`src/rtl/audio_sample_queue.sv`:
```
// Audio sample queue: captures stereo codec samples, mixes to 16-bit mono,
// and buffers them in a first-word fall-through FIFO for a consumer.
module audio_sample_queue #(
  parameter int DEPTH = 8,
  parameter int LVLW  = 4
) (
  input  logic            clk,
  input  logic            rst,
  input  logic            codecReadReady,
  input  logic [23:0]     leftIn,
  input  logic [23:0]     rightIn,
  output logic            codecRead,
  output logic            sampleReady,
  input  logic            doingRead,
  output logic [15:0]     sampleOut,
  output logic [LVLW-1:0] level,
  output logic [7:0]      overflowCount
);

  localparam int AW = (DEPTH > 1) ? $clog2(DEPTH) : 1;

  typedef enum logic [1:0] {
    IDLE,
    ACK,
    WAITLOW
  } state_t;

  state_t state;

  logic [15:0]     mem [DEPTH];
  logic [AW-1:0]   wr_ptr;
  logic [AW-1:0]   rd_ptr;
  logic [AW-1:0]   rd_next;
  logic            doing_read_prev;

  logic            push;
  logic            pop;
  logic            accept;
  logic [LVLW-1:0] level_next;
  logic [15:0]     head_next;
  logic [24:0]     sum;
  logic [16:0]     sh;
  logic [15:0]     mixed;

  always_comb begin
    sum = {leftIn[23], leftIn} + {rightIn[23], rightIn};
    sh  = 17'($signed(sum) >>> 8);
    if (sh[16] != sh[15])
      mixed = sh[16] ? 16'h8000 : 16'h7FFF;
    else
      mixed = sh[15:0];
  end

  always_comb begin
    push       = (state == IDLE) && codecReadReady;
    pop        = doingRead && !doing_read_prev && (level != '0);
    accept     = push && ((level < LVLW'(DEPTH)) || pop);
    level_next = level + LVLW'(accept) - LVLW'(pop);
    rd_next    = pop ? AW'(rd_ptr + 1'b1) : rd_ptr;
    // The new head may be the word being written on this very edge.
    if (accept && (wr_ptr == rd_next))
      head_next = mixed;
    else
      head_next = mem[rd_next];
  end

  always_ff @(posedge clk or negedge rst) begin
    if (!rst) begin
      state     <= IDLE;
      codecRead <= 1'b0;
    end else begin
      unique case (state)
        IDLE: begin
          if (codecReadReady) begin
            state     <= ACK;
            codecRead <= 1'b1;
          end
        end
        ACK: begin
          state     <= WAITLOW;
          codecRead <= 1'b0;
        end
        WAITLOW: begin
          if (!codecReadReady)
            state <= IDLE;
        end
        default: begin
          state     <= IDLE;
          codecRead <= 1'b0;
        end
      endcase
    end
  end

  always_ff @(posedge clk) begin
    if (accept)
      mem[wr_ptr] <= mixed;
  end

  always_ff @(posedge clk or negedge rst) begin
    if (!rst) begin
      wr_ptr          <= '0;
      rd_ptr          <= '0;
      level           <= '0;
      doing_read_prev <= 1'b0;
      sampleReady     <= 1'b0;
      sampleOut       <= '0;
      overflowCount   <= '0;
    end else begin
      doing_read_prev <= doingRead;
      level           <= level_next;
      rd_ptr          <= rd_next;
      sampleReady     <= (level_next != '0);
      if (accept)
        wr_ptr <= AW'(wr_ptr + 1'b1);
      if (level_next != '0)
        sampleOut <= head_next;
      if (push && !accept && (overflowCount != 8'hFF))
        overflowCount <= overflowCount + 8'd1;
    end
  end

endmodule

```
`config.mk`:
```
export PLATFORM = asap7
export DESIGN_NAME = audio_sample_queue
export DESIGN_NICKNAME = d
export VERILOG_FILES = /design/src/rtl/audio_sample_queue.sv
export SDC_FILE = /design/constraint.sdc
export NUM_CORES = 1
export LEC_CHECK = 0
export BUFFER_PORTS_ARGS = -buffer_cell BUFx4_ASAP7_75t_R
export CORE_MARGIN = 2.5
export CORE_UTILIZATION = 60
export CORNER = TC
export DETAILED_ROUTE_END_ITERATION = 16
export GPL_ROUTABILITY_DRIVEN = 0
export HOLD_SLACK_MARGIN = 10.0
export PLACE_DENSITY = 0.89
export REMOVE_ABC_BUFFERS = 1
export SKIP_CTS_REPAIR_TIMING = 1
export SLEW_MARGIN = 20
export SYNTH_ARGS = -nofsm -noshare
export SYNTH_HDL_FRONTEND = slang
export SYNTH_SLANG_ARGS = --single-unit
```
`constraint.sdc`:
```
# times in ps, capacitances in fF
create_clock -name clk -period 720 [get_ports clk]
set_clock_uncertainty 20 [all_clocks]
set_input_delay 36 -clock clk [delete_from_list [all_inputs] [get_ports clk]]
set_output_delay 36 -clock clk [all_outputs]
set_load 10 [all_outputs]
```
After elaboration in Yosys (flattened, before gate mapping)
Memory sizes are Yosys's and may differ from the RTL's. A register that Yosys moved wholly into a read port is not among the register bits.
Cells that the tools add are included.
{ "totals": {"ff_bits": 23, "ram_bits": 128, "output_inout_bits": 30, "elab_cells": 48, "n_memories": 1} }
{ "op_classes": {"n_addsub": 6, "order_cmp": 1, "n_eq_ne": 6, "mux": 10, "n_bitwise": 1, "n_reduce_logical": 15} }
{ "mem_list": {"columns": ["memory", "depth", "width", "read_ports", "rd_ports_with_merged_regs", "write_ports", "line_no", "text"], "rows": [
  ["mem", 8, 16, 1, 1, 1, "30", "logic [15:0] mem [DEPTH];"]
]} }
{ "op_table": {"columns": ["operator", "count"], "rows": [
  ["$mux W16", 2],
  ["$add A24 B24 Y25", 1],
  ["$add A8 B1 Y8 const B", 1],
  ["$ne A8 B8 Y1 const B", 1],
  ["$reduce_bool A4 Y1", 2],
  ["$add A3 B1 Y3 const B", 2],
  ["$logic_and A1 B1 Y1", 6],
  ["$pmux W2 S3", 1],
  ["$add A4 B1 Y4", 1],
  ["$lt A4 B4 Y1 const B", 1],
  ["$mux W2", 2],
  ["$ne A2 B2 Y1 const B", 2],
  ["$reduce_and A2 Y1", 2],
  ["$sub A4 B1 Y4", 1],
  ["$logic_not A1 Y1", 3],
  ["$mux W1", 3],
  ["$mux W3", 1],
  ["$eq A2 B1 Y1 const B", 1],
  ["$eq A2 B2 Y1 const B", 1],
  ["$logic_not A2 Y1", 1],
  ["$pmux W1 S2", 1],
  ["$logic_or A1 B1 Y1", 1],
  ["$ne A1 B1 Y1", 1],
  ["$not A1 Y1", 1]
]} }

Longest topological paths before layout
Gate-level depths: netlist of run 1.
{ "logic_depth": {"depth_word": 8, "depth_mapped": 15} }

Worst setup path before layout of run 1
No wires, ideal clock.
{ "synth_path": {"kind": "in2reg", "from": "in rightIn[14]", "to": "reg sampleOut[3], read port of mem", "setup_ps": 18.9, "t_arrival_ps": 538.7, "slack_ps": 142.4, "cell_stages": 14, "path_buffers": 1, "path_cell_list": "XOR2x2 AND4x1 AND2x2 AO22x1 AO211x2 MAJx2 FAx1 XNOR2x2 BUFx2 OR4x1 NAND2x1 OR4x1 AO21x1 OA21x2"} }
{ "synth_rtl": {"columns": ["element", "line_no", "text"], "rows": [
  ["start: declaration", "11", "input logic [23:0] rightIn,"],
  ["end: declaration", "15", "output logic [15:0] sampleOut,"]
]} }

Final worst setup path of run 1
{ "layout_path": {"from": "reg level[3]", "to": "reg sampleOut[12], read port of mem"} }
{ "layout_via": {"elab_chain_len": 7} }
{ "layout_lines": {"columns": ["element", "line_no", "text"], "rows": [
  ["start: declaration", "16", "output logic [LVLW-1:0] level,"],
  ["start signal: assignment", "111", "level <= level_next;"],
  ["parallel branches: the longest is 5 deep, another holds $lt A4 B4 Y1", null, null],
  ["$sub A4 B1 Y4 *", "58", "level_next = level + LVLW'(accept) - LVLW'(pop);"],
  ["via level_next[2]", "39", "logic [LVLW-1:0] level_next;"],
  ["$reduce_bool A4 Y1 *", "116", "if (level_next != '0)"]
]} }
Mark *: on every way through the listed nets, which the timed path passes.
A chain may end at the register's enable or synchronous reset.

==> flow_summary.json, run 1 <==
{
  "slowest_delay_ps": 75,
  "grt_max_degree": 59,
  "required_ps": 764,
  "place_area_sq_um": 149,
  "ys_ff_latch": 167,
  "crit_slowest_cell": "DFFASRHQNx1",
  "status": "completed",
  "wl_m4_um": 409,
  "dpl.cell_count": 1211,
  "crit_cells": 13,
  "vias": 9823,
  "worstReg2RegEnd": "sampleOut[12]",
  "synthDistinctLibCells": 48,
  "clkTransAtPathRegs_ps": 17,
  "drt_iter0_drc": 245,
  "drc_errors": 0,
  "m2_length_mm": 1.01,
  "final_cell_count_no_fill": 1255,
  "die_h_um": 20.2,
  "wl_m3_mm": 1.41,
  "drv_slew": 0,
  "clock_latency_ps": 88,
  "power_w": 0.00181,
  "relSlewSlack_pct": 32.3,
  "hold_viol": 0,
  "final_area_sq_um": 157,
  "synth_ff_type": "DFFHQNx1",
  "path_class": "flop to flop",
  "ioPinCount": 82,
  "worst_pin_slew_ps": 217,
  "area_growth_pct": 12.3,
  "fmax_mhz": 1660,
  "cp_max_fo": 16,
  "crit_buf_inv": 1,
  "wirelength_mm": 2.89,
  "die_w_um": 20.2,
  "path_cells": "AND4x1, NOR2x1, OA21x2, OR2x2, FAx1, XNOR2x2, XNOR2x2, OR3x1, NOR2x2, INVx2, AND2x2, OA211x2, AOI221x1",
  "htreeDepth": 4,
  "crit_family": "simple AND/OR/NAND/NOR gates",
  "start_kind": "flop",
  "floorplan.initialDensity_pct": 61.9,
  "async_reset_ff_share_pct": 23.4,
  "worstHoldPathType": "input port to async pin",
  "cts_tree": "done",
  "rrSetupSlack_ps": 119,
  "cts-buffers-inserted": 17,
  "viasPerCell": 7.83,
  "layout.nets": 1186,
  "track_usage_pct": 8.37,
  "cts_root_buffer": "BUFx4",
  "synthCells": 1034,
  "rsz0062_at_grt": "no",
  "powerDensity_nw_per_um2": 11500,
  "fin_setup_tns_ps": 0,
  "diodes": 0,
  "grt_pass1_wl_mm": 4.50,
  "path_common_cell": "XNOR2x2",
  "drive_above_1_share_pct": 39.9,
  "netlist_area_sq_um": 139,
  "dr.pass1.iters": 4,
  "clockBufferDepth": 2,
  "holdWs_ps": 10.6,
  "maxCapViolations": 0,
  "end_kind": "flop",
  "setup_viol": 0,
  "min_period_ps": 601,
  "max-vdd-ir-drop_mv": 5.82,
  "r2r_start": "level[3]",
  "cts_sinks": 167,
  "worstSetupStartpoint": "level[3]",
  "die-area_sq_um": 410,
  "arrival_ps": 645,
  "core_region_area_sq_um": 225,
  "leakagePower_nw": 126,
  "synth-warning-count": 1,
  "top_layer": "M5",
  "endpoint": "sampleOut[12]",
  "routedWlPerCell_um": 2.30,
  "port_buffers": 81,
  "grt_pass1_vias": 8719,
  "reg2reg_depth": 13,
  "grt_overflow_total": 0,
  "dp_hpwl_mm": 2.02,
  "avgSynthCellArea_sq_um": 0.135,
  "post-route-period-util_pct": 83.4,
  "yosysSeqAreaShare_pct": 37.4,
  "ant_nets": 0,
  "rows": 55
}
## cells in the mapped netlist, drive strengths merged (2+ instances only)
master | n | area (sq um)
NAND2 | 135 | 11.8
DFFHQN | 128 | 37.3
OA21 | 112 | 11.4
INV | 79 | 3.53
AND2 | 65 | 5.69
BUF | 64 | 4.77
AO21 | 52 | 4.55
AOI22 | 50 | 7.29
OR3 | 47 | 4.11
OA211 | 46 | 5.37
DFFASRHQN | 39 | 14.8
XOR2 | 25 | 4.01
MAJ | 21 | 2.76
NOR2 | 21 | 1.90
XNOR2 | 19 | 3.09
AND3 | 17 | 1.50
AOI211 | 16 | 2.80
OAI21 | 16 | 1.87
OR2 | 16 | 1.49
AND4 | 11 | 1.12
AOI21 | 11 | 1.28
OR4 | 7 | 0.729
AOI221 | 5 | 1.02
AO211 | 4 | 0.933
AND5 | 3 | 0.350
AO221 | 3 | 0.437
AO32 | 3 | 0.350
NOR3 | 3 | 0.612
OA22 | 3 | 0.437
OR5 | 3 | 0.350
AO31 | 2 | 0.467
FA | 2 | 0.408
## report_power, final
part / switching [W] / leakage (nW) / total (W) / internal [W]
combinational: 0.000469 / 80.2 / 0.000909 / 0.000440
sequential: 0.000100 / 36.0 / 0.000607 / 0.000507
clock: 0.000112 / 9.86 / 0.000291 / 0.000179
total: 0.000681 / 126 / 0.00181 / 0.00113
## worst min path at each step
stage	startpoint	to	slack (ps)	cells past startpoint
floorplan	rst	codecRead	-5	0
global placement	doingRead	doing_read_prev	31	1
detailed placement	doingRead	doing_read_prev	31	1
CTS	doingRead	doing_read_prev	-62	1
global route	rst	sampleOut[6]	17	4
finish	rst	sampleOut[6]	11	4
## metrics by stage
step	setup slack [ps]	util (%)
global placement	127	66.1
CTS	122	69.1
global route	104	69.5
finish	119	69.5
detailed placement	123	66.1
floorplan	85.6	-
## layer usage
layer	up-vias	global-route usage, %
M7	-	0
M6	0	0
M1	3737	-
M2	5378	19.0
M4	57	3.10
M3	651	16.8
M5	0	1.72
## layout make-up
class	instances	area, sq um
clock buffers	25	5.86
clock inverters	7	0.933
fillers	1076	68.8
inverters	79	3.53
multi-input cells	723	79.0
flip-flops and latches	167	52.1
well taps	110	3.21
tie cells	39	1.71
repair buffers	105	10.2
## logic make-up (layout without fill, tap and decap cells)
family,Yosys count,count (layout),share of synthesized area (%)
buffers and inverters,143,216,5.95
other,1,39,0.0314
AO/OA/AOI/OAI,327,327,27.9
flip-flops,167,167,37.4
AND/OR/NAND/NOR,329,329,21.4
XOR/XNOR,44,44,5.09
adder cells (fa/ha/maj),23,23,2.27
## flip-flops by register name (all words and copies together) (netlist names)
name             cells
overflowCount        8
state                2
level                4
rd_ptr               3
sampleOut           16
sampleReady          1
codecRead            1
doing_read_prev      1
mem                128
wr_ptr               3
## worst reg2reg max path: cells and delay by family, from the launching register on
| family | cells | stage delay [ps] |
|---|---|---|
| flip-flops | 1 | 75 |
| AO/OA/AOI/OAI | 3 | 95 |
| adder cells (fa/ha/maj) | 1 | 25 |
| AND/OR/NAND/NOR | 6 | 247 |
| buffers and inverters | 1 | 46 |
| XOR/XNOR | 2 | 70 |
## placed cells by master, fill, tap and decap left out, types with 20 or more instances in the layout
cell type | netlist | routed
TIEHIx1 | 1 | 39
OA21x2 | 112 | 112
AND2x2 | 65 | 65
BUFx4 | 0 | 82
XOR2x2 | 25 | 25
DFFASRHQNx1 | 39 | 39
OR3x1 | 47 | 47
NOR2x1 | 20 | 20
MAJx2 | 21 | 21
AO21x1 | 52 | 52
AOI22x1 | 50 | 50
OA211x2 | 46 | 46
DFFHQNx1 | 128 | 128
NAND2x1 | 135 | 135
INVx1 | 75 | 75
(Power assumes the default switching activity.)
==> inputs of run 2 (changes only) <==
CORE_UTILIZATION = 55   (was 60)
PLACE_DENSITY = 0.87   (was 0.89)
clock period = 535 ps   (was 720 ps; I/O delays follow)
==> flow_summary.json, run 2 (synthesized netlist as in run 1, its figures left out) <==
{
  "routedWlPerCell_um": 2.24,
  "top_regs": "mem x128, sampleOut x16, overflowCount x8",
  "rsz0062_at_grt": "no",
  "wl_m4_um": 409,
  "grt_pass1_wl_mm": 4.66,
  "grt_max_degree": 59,
  "start_kind": "flop",
  "cts_tree": "done",
  "seqPwrFrac_pct": 33.1,
  "post-route-period-util_pct": 94.0,
  "fillers": 1153,
  "wl_m3_mm": 1.50,
  "wirelength_mm": 2.99,
  "die-area_sq_um": 438,
  "status": "completed",
  "use_m4_pct": 3.19,
  "powerDensity_nw_per_um2": 15000,
  "grt_overflow_total": 0,
  "final_common_cell": "NAND2x1",
  "viasPerCell": 7.58,
  "intPower_w": 0.00152,
  "clockBufferDepth": 2,
  "dp_hpwl_mm": 2.14,
  "relSlewSlack_pct": 40.5,
  "m2_length_mm": 1.04,
  "rows": 58,
  "final_cell_mix": "NAND2x1 (135), DFFHQNx1 (128), OA21x2 (112)",
  "final_area_sq_um": 165,
  "clkTransAtPathRegs_ps": 17,
  "m3_usage_pct": 16.9,
  "p_sw_share_pct": 38.2,
  "arrival_ps": 549,
  "setup_viol": 0,
  "top_register": "mem",
  "path_class": "flop to flop",
  "cts_root_buffer": "BUFx4",
  "area_growth_pct": 18.2,
  "vias": 10141,
  "fin_setup_tns_ps": 0,
  "cts-buffers-inserted": 17,
  "diodes": 0,
  "largest_reg_flops": 128,
  "maxCapViolations": 0,
  "die_h_um": 20.9,
  "worst_pin_slew_ps": 190,
  "htreeDepth": 4,
  "end_kind": "flop",
  "grt_use_m2_pct": 17.8,
  "ant_nets": 0,
  "port_buffers": 81,
  "grt_pass1_vias": 9070,
  "fmax_mhz": 1990,
  "clock_latency_ps": 86,
  "track_usage_pct": 8.07,
  "cts_sinks": 167,
  "drc_errors": 0,
  "multi_input_area_sq_um": 79.0,
  "required_ps": 581,
  "place_ws_ps": -43.8,
  "core_region_area_sq_um": 249,
  "ioPinCount": 82,
  "dr.pass1.iters": 4,
  "die_w_um": 20.9,
  "max-vdd-ir-drop_mv": 9.11,
  "drive_above_1_share_pct": 43.7,
  "grt-busiest-layer": "M2",
  "place_area_sq_um": 156,
  "hold_viol": 0,
  "clkPwrFrac_pct": 15.1,
  "cp_max_fo": 9,
  "min_period_ps": 503,
  "floorplan.initialDensity_pct": 56.1,
  "worstHoldPathType": "input port to flop",
  "comb_power_share_pct": 51.8,
  "final-seq-area_sq_um": 52.1,
  "drv_slew": 0,
  "leakagePower_nw": 135,
  "power.switching_w": 0.000942,
  "rrSetupSlack_ps": 32,
  "drt_iter0_drc": 196,
  "setup_slack_ps": 32.0,
  "layout.nets": 1262
}
==> run 2: cell types whose count changed in the layout (fill, tap and decap cells not counted) <==
cell	before	now
CKINVDCx6p67	0	3
CKINVDCx8	0	1
INVx5	3	0
CKINVDCx5p33	1	3
BUFx24	5	3
BUFx6f	0	11
INVx3	2	1
INVx8	0	1
BUFx3	12	76
==> run 2: final timing paths <==
check,from,endpoint,depth (start not counted)
max,state[0],sampleOut[8],13
min,codecReadReady,state[1],6
max reg2reg,state[0],sampleOut[8],13
min reg2reg,mem[2][14],mem[2][14],1
max in group asynchronous,rst,sampleOut[2],5
min in group asynchronous,rst,sampleOut[1],5
==> run 2: through the flow <==
| step | cells | utilization [%] | power, W | hold WS [ps] |
|---|---|---|---|---|
| 6_report | 1337 | 66.3 | 0.00247 | 17.0 |
| 3_5_place_dp | 1292 | 62.8 | 0.00209 | 21.3 |
| 5_1_grt | 1337 | 66.3 | 0.00254 | 15.4 |
| 4_1_cts | 1324 | 65.9 | 0.00246 | -70.8 |
| 2_1_floorplan | 1008 | - | 0.00184 | -14.4 |
| 3_3_place_gp | 1292 | 62.8 | 0.00208 | 21.2 |
==> run 2: layout make-up <==
cell class	count	area share (%)
clock buffer	22	2.98
clock inverter	10	1.65
inverter	79	2.14
multi-input combinational	723	47.9
sequential	167	31.6
tap	116	2.05
tie	39	1.04
timing repair buffer	181	10.6
==> run 2: routing by layer <==
| layer | vias to the layer above | part of all wire [%] |
|---|---|---|
| M1 | 3886 | - |
| M2 | 5539 | 35 |
| M3 | 654 | 50 |
| M4 | 62 | 14 |
| M5 | 0 | 1.3 |
| M6 | 0 | 0 |
| M7 | - | 0 |
==> run 2: critical path: stages (launching register included) <==
cell and delay (ps):
DFFASRHQNx1 70, AND3x1 41, OR3x1 38, OA21x2 22, OR2x2 26, FAx1 23
XNOR2x2 42, XNOR2x2 28, OR3x1 35, NOR2x2 15, INVx2 16, AND2x2 39
OA211x2 48, AOI221x1 16
==> run 2: power by group through the flow <==
stage	Sequential, W	Combinational [W]	Clock [W]
CTS	0.000816	0.00127	0.000373
global route	0.000825	0.00133	0.000384
detailed placement	0.000828	0.00126	0
floorplan	0.000814	0.00102	0
global placement	0.000825	0.00125	0
finish	0.000816	0.00128	0.000373
==> inputs of run 3 (changes only) <==
CORE_UTILIZATION = 60   (was 55)
PLACE_DENSITY = unset   (was 0.87)
PLACE_DENSITY_LB_ADDON = 0.2   (was unset)
clock period = 632 ps   (was 535 ps; I/O delays follow)
==> flow_summary.json, run 3 (synthesized netlist as in run 1, its figures left out) <==
{
  "status": "completed",
  "dr.pass1.iters": 4,
  "clockBufferDepth": 2,
  "worst_pin_slew_ps": 213,
  "grt_pass1_wl_mm": 4.51,
  "grt_max_degree": 59,
  "cts-buffers-inserted": 17,
  "top_regs": "mem x128, sampleOut x16, overflowCount x8",
  "core_region_area_sq_um": 225,
  "fillers": 1159,
  "maxCapViolations": 0,
  "cts_sinks": 167,
  "wl_m3_mm": 1.44,
  "die-area_sq_um": 410,
  "start_kind": "input port",
  "port_buffers": 81,
  "m2_length_mm": 1.07,
  "floorplan.initialDensity_pct": 61.9,
  "place_ws_ps": -15.9,
  "area_growth_pct": 13.2,
  "final_common_cell": "NAND2x1",
  "grt_pass1_vias": 8732,
  "layout.nets": 1198,
  "cts_root_buffer": "BUFx4",
  "finalCoreUtilization_pct": 70.1,
  "grt_overflow_total": 0,
  "reg2reg_depth": 13,
  "diodes": 0,
  "ant_nets": 0,
  "track_usage_pct": 8.41,
  "rrSetupSlack_ps": 84,
  "drive_above_1_share_pct": 40.5,
  "routedWlPerCell_um": 2.29,
  "drt_iter0_drc": 202,
  "hold_viol": 0,
  "setup_slack_ps": 67.6,
  "end_kind": "flop",
  "htreeDepth": 4,
  "viasPerCell": 7.76,
  "largest_reg_flops": 128,
  "fmax_mhz": 1770,
  "post-route-period-util_pct": 89.3,
  "die_w_um": 20.2,
  "setup_viol": 0,
  "leakagePower_nw": 126,
  "dp_hpwl_mm": 2.05,
  "clock_latency_ps": 90,
  "top_register": "mem",
  "worstHoldPathType": "input port to async pin",
  "rsz0062_at_grt": "no",
  "vias": 9831,
  "rows": 55,
  "drv_slew": 0,
  "clkTransAtPathRegs_ps": 19,
  "final_cell_mix": "NAND2x1 (135), DFFHQNx1 (128), OA21x2 (112)",
  "required_ps": 674,
  "cp_max_fo": 13,
  "path_class": "input port to flop",
  "place_area_sq_um": 150,
  "min_period_ps": 564,
  "drc_errors": 0,
  "max-vdd-ir-drop_mv": 5.68,
  "cts_tree": "done",
  "powerDensity_nw_per_um2": 12800,
  "wl_m4_um": 341,
  "die_h_um": 20.2,
  "wirelength_mm": 2.90,
  "relSlewSlack_pct": 33.5,
  "final_area_sq_um": 158,
  "arrival_ps": 607,
  "ioPinCount": 82
}
run 3: cell count changes in the layout (fill, tap and decap cells not counted):
cell          before  now
BUFx3             76   24
BUFx6f            11    0
CKINVDCx5p33       3    6
INVx5              0    3
BUFx24             3    1
BUFx2             13   12
BUFx4f             2    1
CKINVDCx6p67       3    2
CKINVDCx8          1    0
INVx8              1    0
run 3: stage by stage:
step	TNS [ps]	hold WS [ps]	std cells	power, W
after CTS	0	-66.6	1255	0.00202
after global placement	-9.37	26.2	1223	0.00173
final	0	9.78	1267	0.00202
after global routing	0	12.4	1267	0.00208
after floorplan	0	-9.56	1008	0.00156
after detailed placement	-102	26.3	1223	0.00174
run 3: worst max-delay path, cell delays in order:
cell and delay (ps):
BUFx4 24, XOR2x2 43, AND4x1 40, AND2x2 24
AO22x1 22, AO211x2 29, MAJx2 27, FAx1 114
XOR2x2 81, NAND2x1 19, AO211x2 27, AO211x2 23
OA21x2 17, NAND2x1 36, AO21x1 26, AO21x1 18
run 3: final cells by class:
cell class	count	area [sq um]	share of cell area, %
repair buffers	117	11.2	7.12
tie cells	39	1.71	1.08
clock buffers	19	3.92	2.48
well taps	110	3.21	2.03
clock inverters	13	3.16	2.00
inverters	79	3.53	2.24
multi-input cells	723	79.0	50.0
flip-flops and latches	167	52.1	33.0
run 3: final timing paths:
| check | startpoint | endpoint |
|---|---|---|
| setup reg to reg | level[3] | sampleOut[8] |
| hold / removal | rst | sampleOut[2] |
| setup / recovery | rightIn[17] | sampleOut[5] |
| max in group asynchronous | rst | sampleOut[1] |
| min in group clk | codecReadReady | state[1] |
| hold reg to reg | mem[3][12] | mem[3][12] |
run 3: power by group:
group | switching [W] | internal, W
clock | 0.000141 | 0.000144
sequential | 0.000113 | 0.000577
combinational | 0.000534 | 0.000509
total | 0.000787 | 0.00123
run 3: per-layer routing:
| layer | up-vias | GRT usage (%) | part of all wire (%) |
|---|---|---|---|
| M1 | 3760 | - | - |
| M4 | 69 | 3.37 | 12 |
| M5 | 0 | 1.61 | 1.8 |
| M3 | 562 | 17.2 | 50 |
| M7 | - | 0 | 0 |
| M2 | 5440 | 18.6 | 37 |
| M6 | 0 | 0 | 0 |
